<file path="config.mk">
export PLATFORM = ihp-sg13g2
export DESIGN_NAME = serial_frame_tx
export DESIGN_NICKNAME = d
export VERILOG_FILES = /design/src/rtl/serial_frame_tx.sv
export SDC_FILE = /design/constraint.sdc
export NUM_CORES = 1
export LEC_CHECK = 0
export BUFFER_PORTS_ARGS = -buffer_cell sg13g2_buf_2
export CAP_MARGIN = 20
export CORE_AREA = 20 20 83 86
export DETAILED_ROUTE_END_ITERATION = 8
export DIE_AREA = 0 0 103 106
export HOLD_SLACK_MARGIN = 0.06
export PLACE_DENSITY = 0.83
export SLEW_MARGIN = 20
export SYNTH_ARGS = -nofsm -noshare
export SYNTH_HDL_FRONTEND = slang
export SYNTH_SLANG_ARGS = --single-unit
</file>
<file path="constraint.sdc">
create_clock -name clk -period 3 [get_ports clk]
set_input_delay 0.3 -clock clk [delete_from_list [all_inputs] [get_ports clk]]
set_output_delay 0.3 -clock clk [all_outputs]
set_load 0.005 [all_outputs]
</file>
<file path="src/rtl/serial_frame_tx.sv">
`default_nettype none
// ============================================================================
// Module   : serial_frame_tx
// Purpose  : Serial frame transmitter. Takes one parallel word over a
//            valid/ready handshake and shifts it out LSB-first on a single
//            line as start bit, data bits, optional parity and stop bit(s).
//            Every bit lasts exactly one period of the external i_en tick.
// Revision : 1.0 - initial release
// ----------------------------------------------------------------------------
// Parameters
//   DATA_BITS  data bits per frame (1..16)
//   PARITY     0 none, 1 even, 2 odd
//   STOP_BITS  stop bits per frame (1 or 2)
// Ports
//   clk      in   rising-edge clock
//   i_sclr   in   synchronous active-high clear, highest priority
//   i_en     in   bit-rate tick, one-cycle pulse per bit period
//   i_valid  in   i_dat holds a word to send
//   i_dat    in   word to transmit (sampled only at the handshake edge)
//   o_ready  out  block can accept a word this cycle (IDLE only)
//   o_txd    out  registered serial line, idle high
//   o_busy   out  a frame is pending or in flight
//   o_done   out  one-cycle pulse after the last stop bit completes
// ============================================================================
module serial_frame_tx #(
  parameter int DATA_BITS = 8,
  parameter int PARITY    = 0,
  parameter int STOP_BITS = 1
) (
  input  logic                 clk,
  input  logic                 i_sclr,
  input  logic                 i_en,
  input  logic                 i_valid,
  input  logic [DATA_BITS-1:0] i_dat,
  output logic                 o_ready,
  output logic                 o_txd,
  output logic                 o_busy,
  output logic                 o_done
);

  typedef enum logic [2:0] {
    S_IDLE   = 3'd0,
    S_SYNC   = 3'd1,
    S_START  = 3'd2,
    S_DATA   = 3'd3,
    S_PARITY = 3'd4,
    S_STOP   = 3'd5
  } state_t;

  // One counter serves both the data-bit count and the stop-bit count.
  localparam logic [4:0] C_LAST_DATA = 5'(DATA_BITS - 1);
  localparam logic [4:0] C_LAST_STOP = 5'(STOP_BITS - 1);

  state_t               r_state, w_state_n;
  logic [DATA_BITS-1:0] r_shift, w_shift_n;
  logic [4:0]           r_cnt,   w_cnt_n;
  logic                 r_par,   w_par_n;
  logic                 r_txd,   w_txd_n;
  logic                 r_done,  w_done_n;
  logic [DATA_BITS-1:0] w_shift_dn;

  assign w_shift_dn = r_shift >> 1;

  always_ff @(posedge clk) begin
    if (i_sclr) begin
      r_state <= S_IDLE;
      r_shift <= '0;
      r_cnt   <= '0;
      r_par   <= 1'b0;
      r_txd   <= 1'b1;
      r_done  <= 1'b0;
    end else begin
      r_state <= w_state_n;
      r_shift <= w_shift_n;
      r_cnt   <= w_cnt_n;
      r_par   <= w_par_n;
      r_txd   <= w_txd_n;
      r_done  <= w_done_n;
    end
  end

  // The line level is computed for the state being entered, so the output
  // register presents each bit in the same cycle its state begins.
  always_comb begin
    w_state_n = r_state;
    w_shift_n = r_shift;
    w_cnt_n   = r_cnt;
    w_par_n   = r_par;
    w_txd_n   = r_txd;
    w_done_n  = 1'b0;
    case (r_state)
      S_IDLE: begin
        w_txd_n = 1'b1;
        if (i_valid) begin
          w_shift_n = i_dat;
          w_par_n   = (PARITY == 2) ? ~^i_dat : ^i_dat;
          w_cnt_n   = '0;
          w_state_n = S_SYNC;
        end
      end
      S_SYNC: begin
        if (i_en) begin
          w_state_n = S_START;
          w_txd_n   = 1'b0;
        end
      end
      S_START: begin
        if (i_en) begin
          w_state_n = S_DATA;
          w_txd_n   = r_shift[0];
          w_cnt_n   = '0;
        end
      end
      S_DATA: begin
        if (i_en) begin
          if (r_cnt == C_LAST_DATA) begin
            w_cnt_n = '0;
            if (PARITY != 0) begin
              w_state_n = S_PARITY;
              w_txd_n   = r_par;
            end else begin
              w_state_n = S_STOP;
              w_txd_n   = 1'b1;
            end
          end else begin
            w_shift_n = w_shift_dn;
            w_cnt_n   = r_cnt + 5'd1;
            w_txd_n   = w_shift_dn[0];
          end
        end
      end
      S_PARITY: begin
        if (i_en) begin
          w_state_n = S_STOP;
          w_txd_n   = 1'b1;
          w_cnt_n   = '0;
        end
      end
      S_STOP: begin
        if (i_en) begin
          if (r_cnt == C_LAST_STOP) begin
            w_state_n = S_IDLE;
            w_cnt_n   = '0;
            w_done_n  = 1'b1;
          end else begin
            w_cnt_n = r_cnt + 5'd1;
          end
          w_txd_n = 1'b1;
        end
      end
      default: begin
        w_state_n = S_IDLE;
        w_txd_n   = 1'b1;
      end
    endcase
  end

  assign o_ready = (r_state == S_IDLE);
  assign o_busy  = (r_state != S_IDLE);
  assign o_txd   = r_txd;
  assign o_done  = r_done;

endmodule
`default_nettype wire

</file>
==> metrics, run 1 <==
Critical path buffers and inverters 1; maxcap violations 0; initial antenna violation count 0; largest net degree at the start of global routing 9; Reg2Reg Setup Slack between 1.5 and 2 ns; Hold Crit Endpoint r_state[1]; Port Buffer Count 15; CTS tree built; DP HPWL 3040 um; Startpoint Class flop; Routed Antenna Nets 0; setup ws final roughly 1.7 ns; DR pass1 iterations 4; CP peak stage delay 0.41 ns; worst r2r path cells 5; initial drt markers 98; Clk Latency, worst-skew pair 0.20 ns; Cells after Synth 151; vias per inst 5.94; Post-Route Skew between 0.01 and 0.015 ns; Post-Layout Cell Count about 190; post-CTS resize count 0; hold path startpoint i_en; Worst Max-Slew Pin Slew 0.481 ns; RSZ-0062 raised after global routing false; setup bufs post-CTS 0; Final Wtd Congestion 0.513; FF+latch area 882 um^2; # nets final 199; Rel. slew slack 0.808; vias in the first global route 1075; # fillers 196; total grt overflow 0; XOR/XNOR Fraction of Synth Area 0; post-synthesis register bit count 18; cells along the critical path buf_1, nor2_1, a221oi_1, nor4_1, nor3_1; HP Class input pin to flop; Worst EP arrival 1.39 ns; dpl cell area 2450 um^2; Boundary Pins 16; Std-Cell Core Area 3770 um^2; Worst path slowest cell a221oi_1; Tcrit/Tclk final 0.442; Synth Area per Inst 15.5 um^2; beginning of the worst register-to-register path r_state[0]; ant diodes 0; main combinational cell family by area after synthesis simple AND/OR/NAND/NOR gates; total CTS buffers 5; CP max FO 7; fin util 0.665; max-fanout violation count 0; clk buf depth 2; area of the multi-input gates between 1000 and 1500 um^2; # Taps 0; Worst EP required 3.06 ns; CP Capture Type flop; Setup WS pre-CTS 1.71 ns; delay-heaviest family, CP compound AO/OA/AOI/OAI gates; mux contribution to synthesized area 0.124; Die Width 103 um; final hold violations 0; wire length on Metal2 2080 um; share of layout cells above drive strength 1 0.123; die height 106 um; DRC viols 0; all-layer global routing usage 0.0550; WL per Instance 20.7 um; Final TNS setup 0 ns; global-route wire length before repair between 6000 and 7000 um; status finished clean; Post-CTS Hold Buffers 0; Setup-failing EPs final 0; root buffer cell buf_2; Cell Count Post-Placement 180; fin area 2510 um^2; Initial Util 0.622; H-tree depth 2; post-synthesis compound-gate area fraction 0.0990; worst flop-to-flop path endpoint r_cnt[4]; Leak 89.8 nW; Synth warnings 1; row count 16; sequential area share after synthesis 0.376; routed wl Metal4 between 100 and 150 um; Tmin final 1.33 ns; Worst VDD drop 1.91 mV; die area 10900 um^2; clock-pin slew on the worst setup and hold paths ~0.060 ns; Fmax 754 MHz; synthesis-to-finish area growth 6.96%; Min-Delay Path Depth 3; CTS sink cnt 18; area of the mapped netlist 2350 um^2; Crit Path Category flop to flop; total power divided by cell area approximately 260 nW/um^2; DRT Wirelength slightly below 4000 um; post-synthesis simple-gate area fraction 0.284; final max-slew violation count 0; Yosys cell types 29; total number of vias 1110; Metal3 WL approximately 1700 um
-- worst reg2reg max path: cells and delay by family (launching register included) --
family	cells	stage delay, ns
AOI/OAI and AO/OA	1	0.41
and+or+nand+nor	3	0.36
DFF	1	0.25
buffers and inverters	1	0.18
-- layer usage --
| metal | up-vias | share of wire | GRT usage |
|---|---|---|---|
| Metal1 | 584 | - | - |
| Metal2 | 489 | 0.54 | 0.149 |
| Metal3 | 37 | 0.43 | 0.0810 |
| Metal4 | 0 | 0.034 | 0 |
| Metal5 | - | 0 | 0 |
-- per-stage QoR --
| step | total power, mW | hold slack [ns] |
|---|---|---|
| 5_1_grt | 0.685 | 0.342 |
| 3_5_place_dp | 0.567 | 0.324 |
| 4_1_cts | 0.654 | 0.336 |
| 6_report | 0.652 | 0.339 |
| 3_3_place_gp | 0.557 | 0.319 |
| 2_1_floorplan | 0.539 | 0.300 |
-- layout make-up --
cell class | instances | share of cell area
Timing Repair Buffer | 25 | 0.0832
Inverter | 8 | 0.0174
Clock inverter | 2 | 0.00434
Tie cell | 18 | 0.0521
Clock buffer | 5 | 0.0181
Sequential cell | 18 | 0.351
Multi-Input combinational cell | 111 | 0.474
-- sequential cells by signal, summed over array words and instances, names as in the netlist --
signal and cells:
r_shift 8, o_done 1, o_txd 1, r_cnt 5
r_state 3
-- cells in the final DEF, fill, tap and decap left out, types with 2 or more instances in the layout --
master	n
a21oi_1	11
a221oi_1	2
a22oi_1	2
and2_1	4
buf_1	10
buf_2	20
dfrbpq_1	18
inv_1	10
mux2_1	16
nand2_1	3
nand2b_1	8
nand4_1	2
nor2_1	11
nor2b_1	17
nor3_1	11
nor4_1	7
o21ai_1	6
or2_1	2
or4_1	2
tiehi	18
-- cell usage after synthesis --
cell type  number  share of area
buf_2           2         0.0077
or2_1           2         0.0077
and2_1          4          0.015
mux2_1         16           0.12
nand2_2         1         0.0046
and3_1          1         0.0054
nor2b_1        17          0.066
buf_1           1         0.0031
a221oi_1        2          0.012
nand4_1         2         0.0093
buf_4           4          0.025
nand3_1         1         0.0039
nand2b_1        8          0.031
nor2_1         11          0.034
dfrbpq_1       18           0.38
tiehi           1         0.0031
buf_8           6          0.060
nor2_2          1         0.0046
or4_1           2          0.012
inv_1           8          0.019
o21ai_1         6          0.023
nand3b_1        1         0.0054
a21oi_1        11          0.043
a21oi_2         1         0.0062
a21o_1          1         0.0054
nor4_1          7          0.032
nor3_1         11          0.043
nand2_1         3         0.0093
a22oi_1         2         0.0092
-- worst max-delay path by stage --
stage          startpoint        to  slack (ns)  cells after the start
4_1_cts        r_state[0]  r_cnt[4]        1.67                      5
3_3_place_gp   r_state[0]  r_cnt[3]        1.78                      5
6_report       r_state[0]  r_cnt[4]        1.67                      5
5_1_grt        r_state[0]  r_cnt[4]        1.51                      5
3_5_place_dp   r_state[0]  r_cnt[4]        1.71                      5
2_1_floorplan        i_en  r_cnt[3]        2.02                      6
-- where the power goes --
group | internal (mW) | total, mW | switching [mW]
clock network | 0.0351 | 0.0897 | 0.0545
registers | 0.366 | 0.382 | 0.0159
logic | 0.0931 | 0.181 | 0.0875
-- cells by family (layout without fill, tap and decap cells) --
logic type / after synthesis / after routing
muxes: 16 / 16
other: 1 / 18
DFF: 18 / 18
buffers and inverters: 21 / 40
and+or+nand+nor: 72 / 72
AOI/OAI and AO/OA: 23 / 23
(Power assumes the default switching activity.)
==> run 2: changes to the inputs <==
- ABC_AREA: default -> 1
- PLACE_DENSITY: 0.83 -> 0.76
- clock period: 3 -> 1.3 ns (I/O delays scaled with it)
==> run 2 against run 1 <==
Against the previous run: critical path depth is 2 higher; sequential power rose to 2.6 times the previous value; sequential share of layout area is 1.2 points higher; power rose to 2.9 times the previous value; count of clock-buffer cells in the layout is the same; area after synthesis decreased by 10%; highest routed layer unchanged; register-to-register slack lost 1.5 ns; non-clock buffer count shrank 7; fmax grew 18%; routed wire length fell by 5.5%.
==> metrics, run 2 <==
# Taps 0; DRC viols 0; Leak 92.2 nW; root buffer cell buf_2; status finished clean; HP Class input pin to flop; CTS sink cnt 18; die area between 10000 and 15000 um^2; Cells after Synth 166; synthesis-to-finish area growth 15.2%; total CTS buffers 5; # nets final ~220; DP HPWL 3010 um; clk buf depth 2; DRT Wirelength 3660 um; post-synthesis register bit count 18; Post-Layout Cell Count 206; largest net degree at the start of global routing 9; Final Wtd Congestion around 0.50; fin area 2430 um^2; Yosys top cell area share 0.418; CTS tree built; post-synthesis simple-gate area fraction 0.426; Post-Route Skew 0.00874 ns; most frequent cell after synthesis nand2_1; dpl cell area 2370 um^2; Worst VDD drop about 11 mV; Synth warnings 1; final hold violations 0; Startpoint Class flop; all-layer global routing usage 0.0512; main combinational cell family by area after synthesis simple AND/OR/NAND/NOR gates; Setup-failing EPs final 0; Tmin final between 1 and 1.5 ns; Tcrit/Tclk final 0.863; setup bufs post-CTS 0; area of the mapped netlist 2110 um^2; worst hold slack ~0.12 ns; Crit Path Category flop to flop; ant diodes 0; Cell Count Post-Placement between 150 and 200; Port Buffer Count 15; Die Width approximately 100 um; total grt overflow 0; Commonest cells post-synth nand2_1 (34), nor2_1 (24), a21oi_1 (20); die height 106 um; vias per inst 5.26; vias in the first global route 1065; Std-Cell Core Area 3770 um^2; # fillers 210; Fmax 892 MHz; share of layout cells above drive strength 1 0.180; Worst EP required 1.36 ns; wire length on Metal2 1980 um; Initial Util 0.559; Yosys cell types 21; ranking of synthesized cells by area dfrbpq_1 (42%), nand2_1 (12%), a21oi_1 (8.6%); final max-slew violation count 0; H-tree depth 2; Largest regs r_shift: 8 flops, r_cnt: 5 flops, r_state: 3 flops; Post-CTS Hold Buffers 0; Boundary Pins 16; DR pass1 iterations 4; initial drt markers 62; Final TNS setup 0 ns; initial antenna violation count 0; top_reg_cell synth dfrbpq_1; Metal3 WL roughly 1500 um; Synth Area per Inst 12.7 um^2; CP Capture Type flop; total power divided by cell area 787 nW/um^2; CP max FO 8; maxcap violations 0; row count 16; clock-pin slew on the worst setup and hold paths approximately 0.06 ns; commonest non-fill, non-tap cells in the layout nand2_1 (34), nor2_1 (24), a21oi_1 (20), buf_2 (20); Synth area leader dfrbpq_1; max reg flops 8; post-synthesis compound-gate area fraction 0.102; XOR/XNOR Fraction of Synth Area 0; post-CTS resize count 0; Clk Latency, worst-skew pair ~0.20 ns; Top reg by flops r_shift; Routed Antenna Nets 0; max-fanout violation count 0; Worst EP arrival 1.18 ns; Rel. slew slack 0.926; routed wl Metal4 between 100 and 150 um; mux contribution to synthesized area 0; sequential area share after synthesis 0.418; WL per Instance 17.7 um; global-route wire length before repair 5960 um; total number of vias 1083; commonest non-fill, non-tap cell in the layout nand2_1; Worst Max-Slew Pin Slew ~0.18 ns; RSZ-0062 raised after global routing false
## run 2: changes by cell type after synthesis, sizes merged, moves of 4 or more
cell	delta
nor3	-8
a21oi	+9
nor4	-6
nand2b	+4
nand2	+37
inv	+7
buf	-11
nor2	+16
nor2b	-7
o21ai	-4
and2	-4
nand3	+11
mux2	-16
## run 2: worst max-delay path, cell delays in order (launching register included)
cell and delay, ns:
dfrbpq_1 0.29, inv_4 0.06, nor2b_2 0.12, nand2_2 0.05, nand2_2 0.10, a21oi_2 0.17
nand2b_1 0.10, a21oi_1 0.09
## run 2: cell type report
| class | count | area (um^2) | share of cell area |
|---|---|---|---|
| clock buffers | 5 | 45.4 | 0.0187 |
| tie cells | 18 | 131 | 0.0538 |
| clock inverters | 2 | 10.9 | 0.00448 |
| multi-input cells | 130 | 1110 | 0.458 |
| inverters | 15 | 90.7 | 0.0373 |
| repair buffers | 18 | 158 | 0.0650 |
| flip-flops and latches | 18 | 882 | 0.363 |
## run 2: report_power, final
part	internal (mW)	switching [mW]
clock network	0.0811	0.127
registers	0.935	0.0641
logic	0.263	0.441
total	1.28	0.632
## run 2: worst paths after layout
check             startpoint  slack (ns)  cells past startpoint    endpoint
setup / recovery  r_state[2]        0.18                      7  r_shift[4]
hold / removal        i_sclr        0.12                      2  r_shift[5]
setup reg to reg  r_state[2]        0.18                      7  r_shift[4]
hold reg to reg   r_shift[1]        0.31                      2  r_shift[1]
## run 2: per-stage QoR
step / power (mW) / worst slack [ns] / utilization
2_1_floorplan: 1.53 / 0.358 / -
3_3_place_gp: 1.71 / 0.231 / 0.629
3_5_place_dp: 1.72 / 0.210 / 0.629
4_1_cts: 1.92 / 0.177 / 0.644
5_1_grt: 2.05 / 0.0622 / 0.644
6_report: 1.91 / 0.179 / 0.644
## run 2: kinds of logic after synthesis
| logic type | after synthesis |
|---|---|
| buffers and inverters | 17 |
| flip-flops | 18 |
| other | 1 |
| AND/OR/NAND/NOR | 107 |
| AO/OA/AOI/OAI | 23 |
## run 2: per-layer routing
metal / track usage / up-vias / part of all wire
Metal1: - / 603 / -
Metal3: 0.0760 / 20 / 0.42
Metal4: 0 / 0 / 0.040
Metal2: 0.138 / 460 / 0.54
Metal5: 0 / - / 0
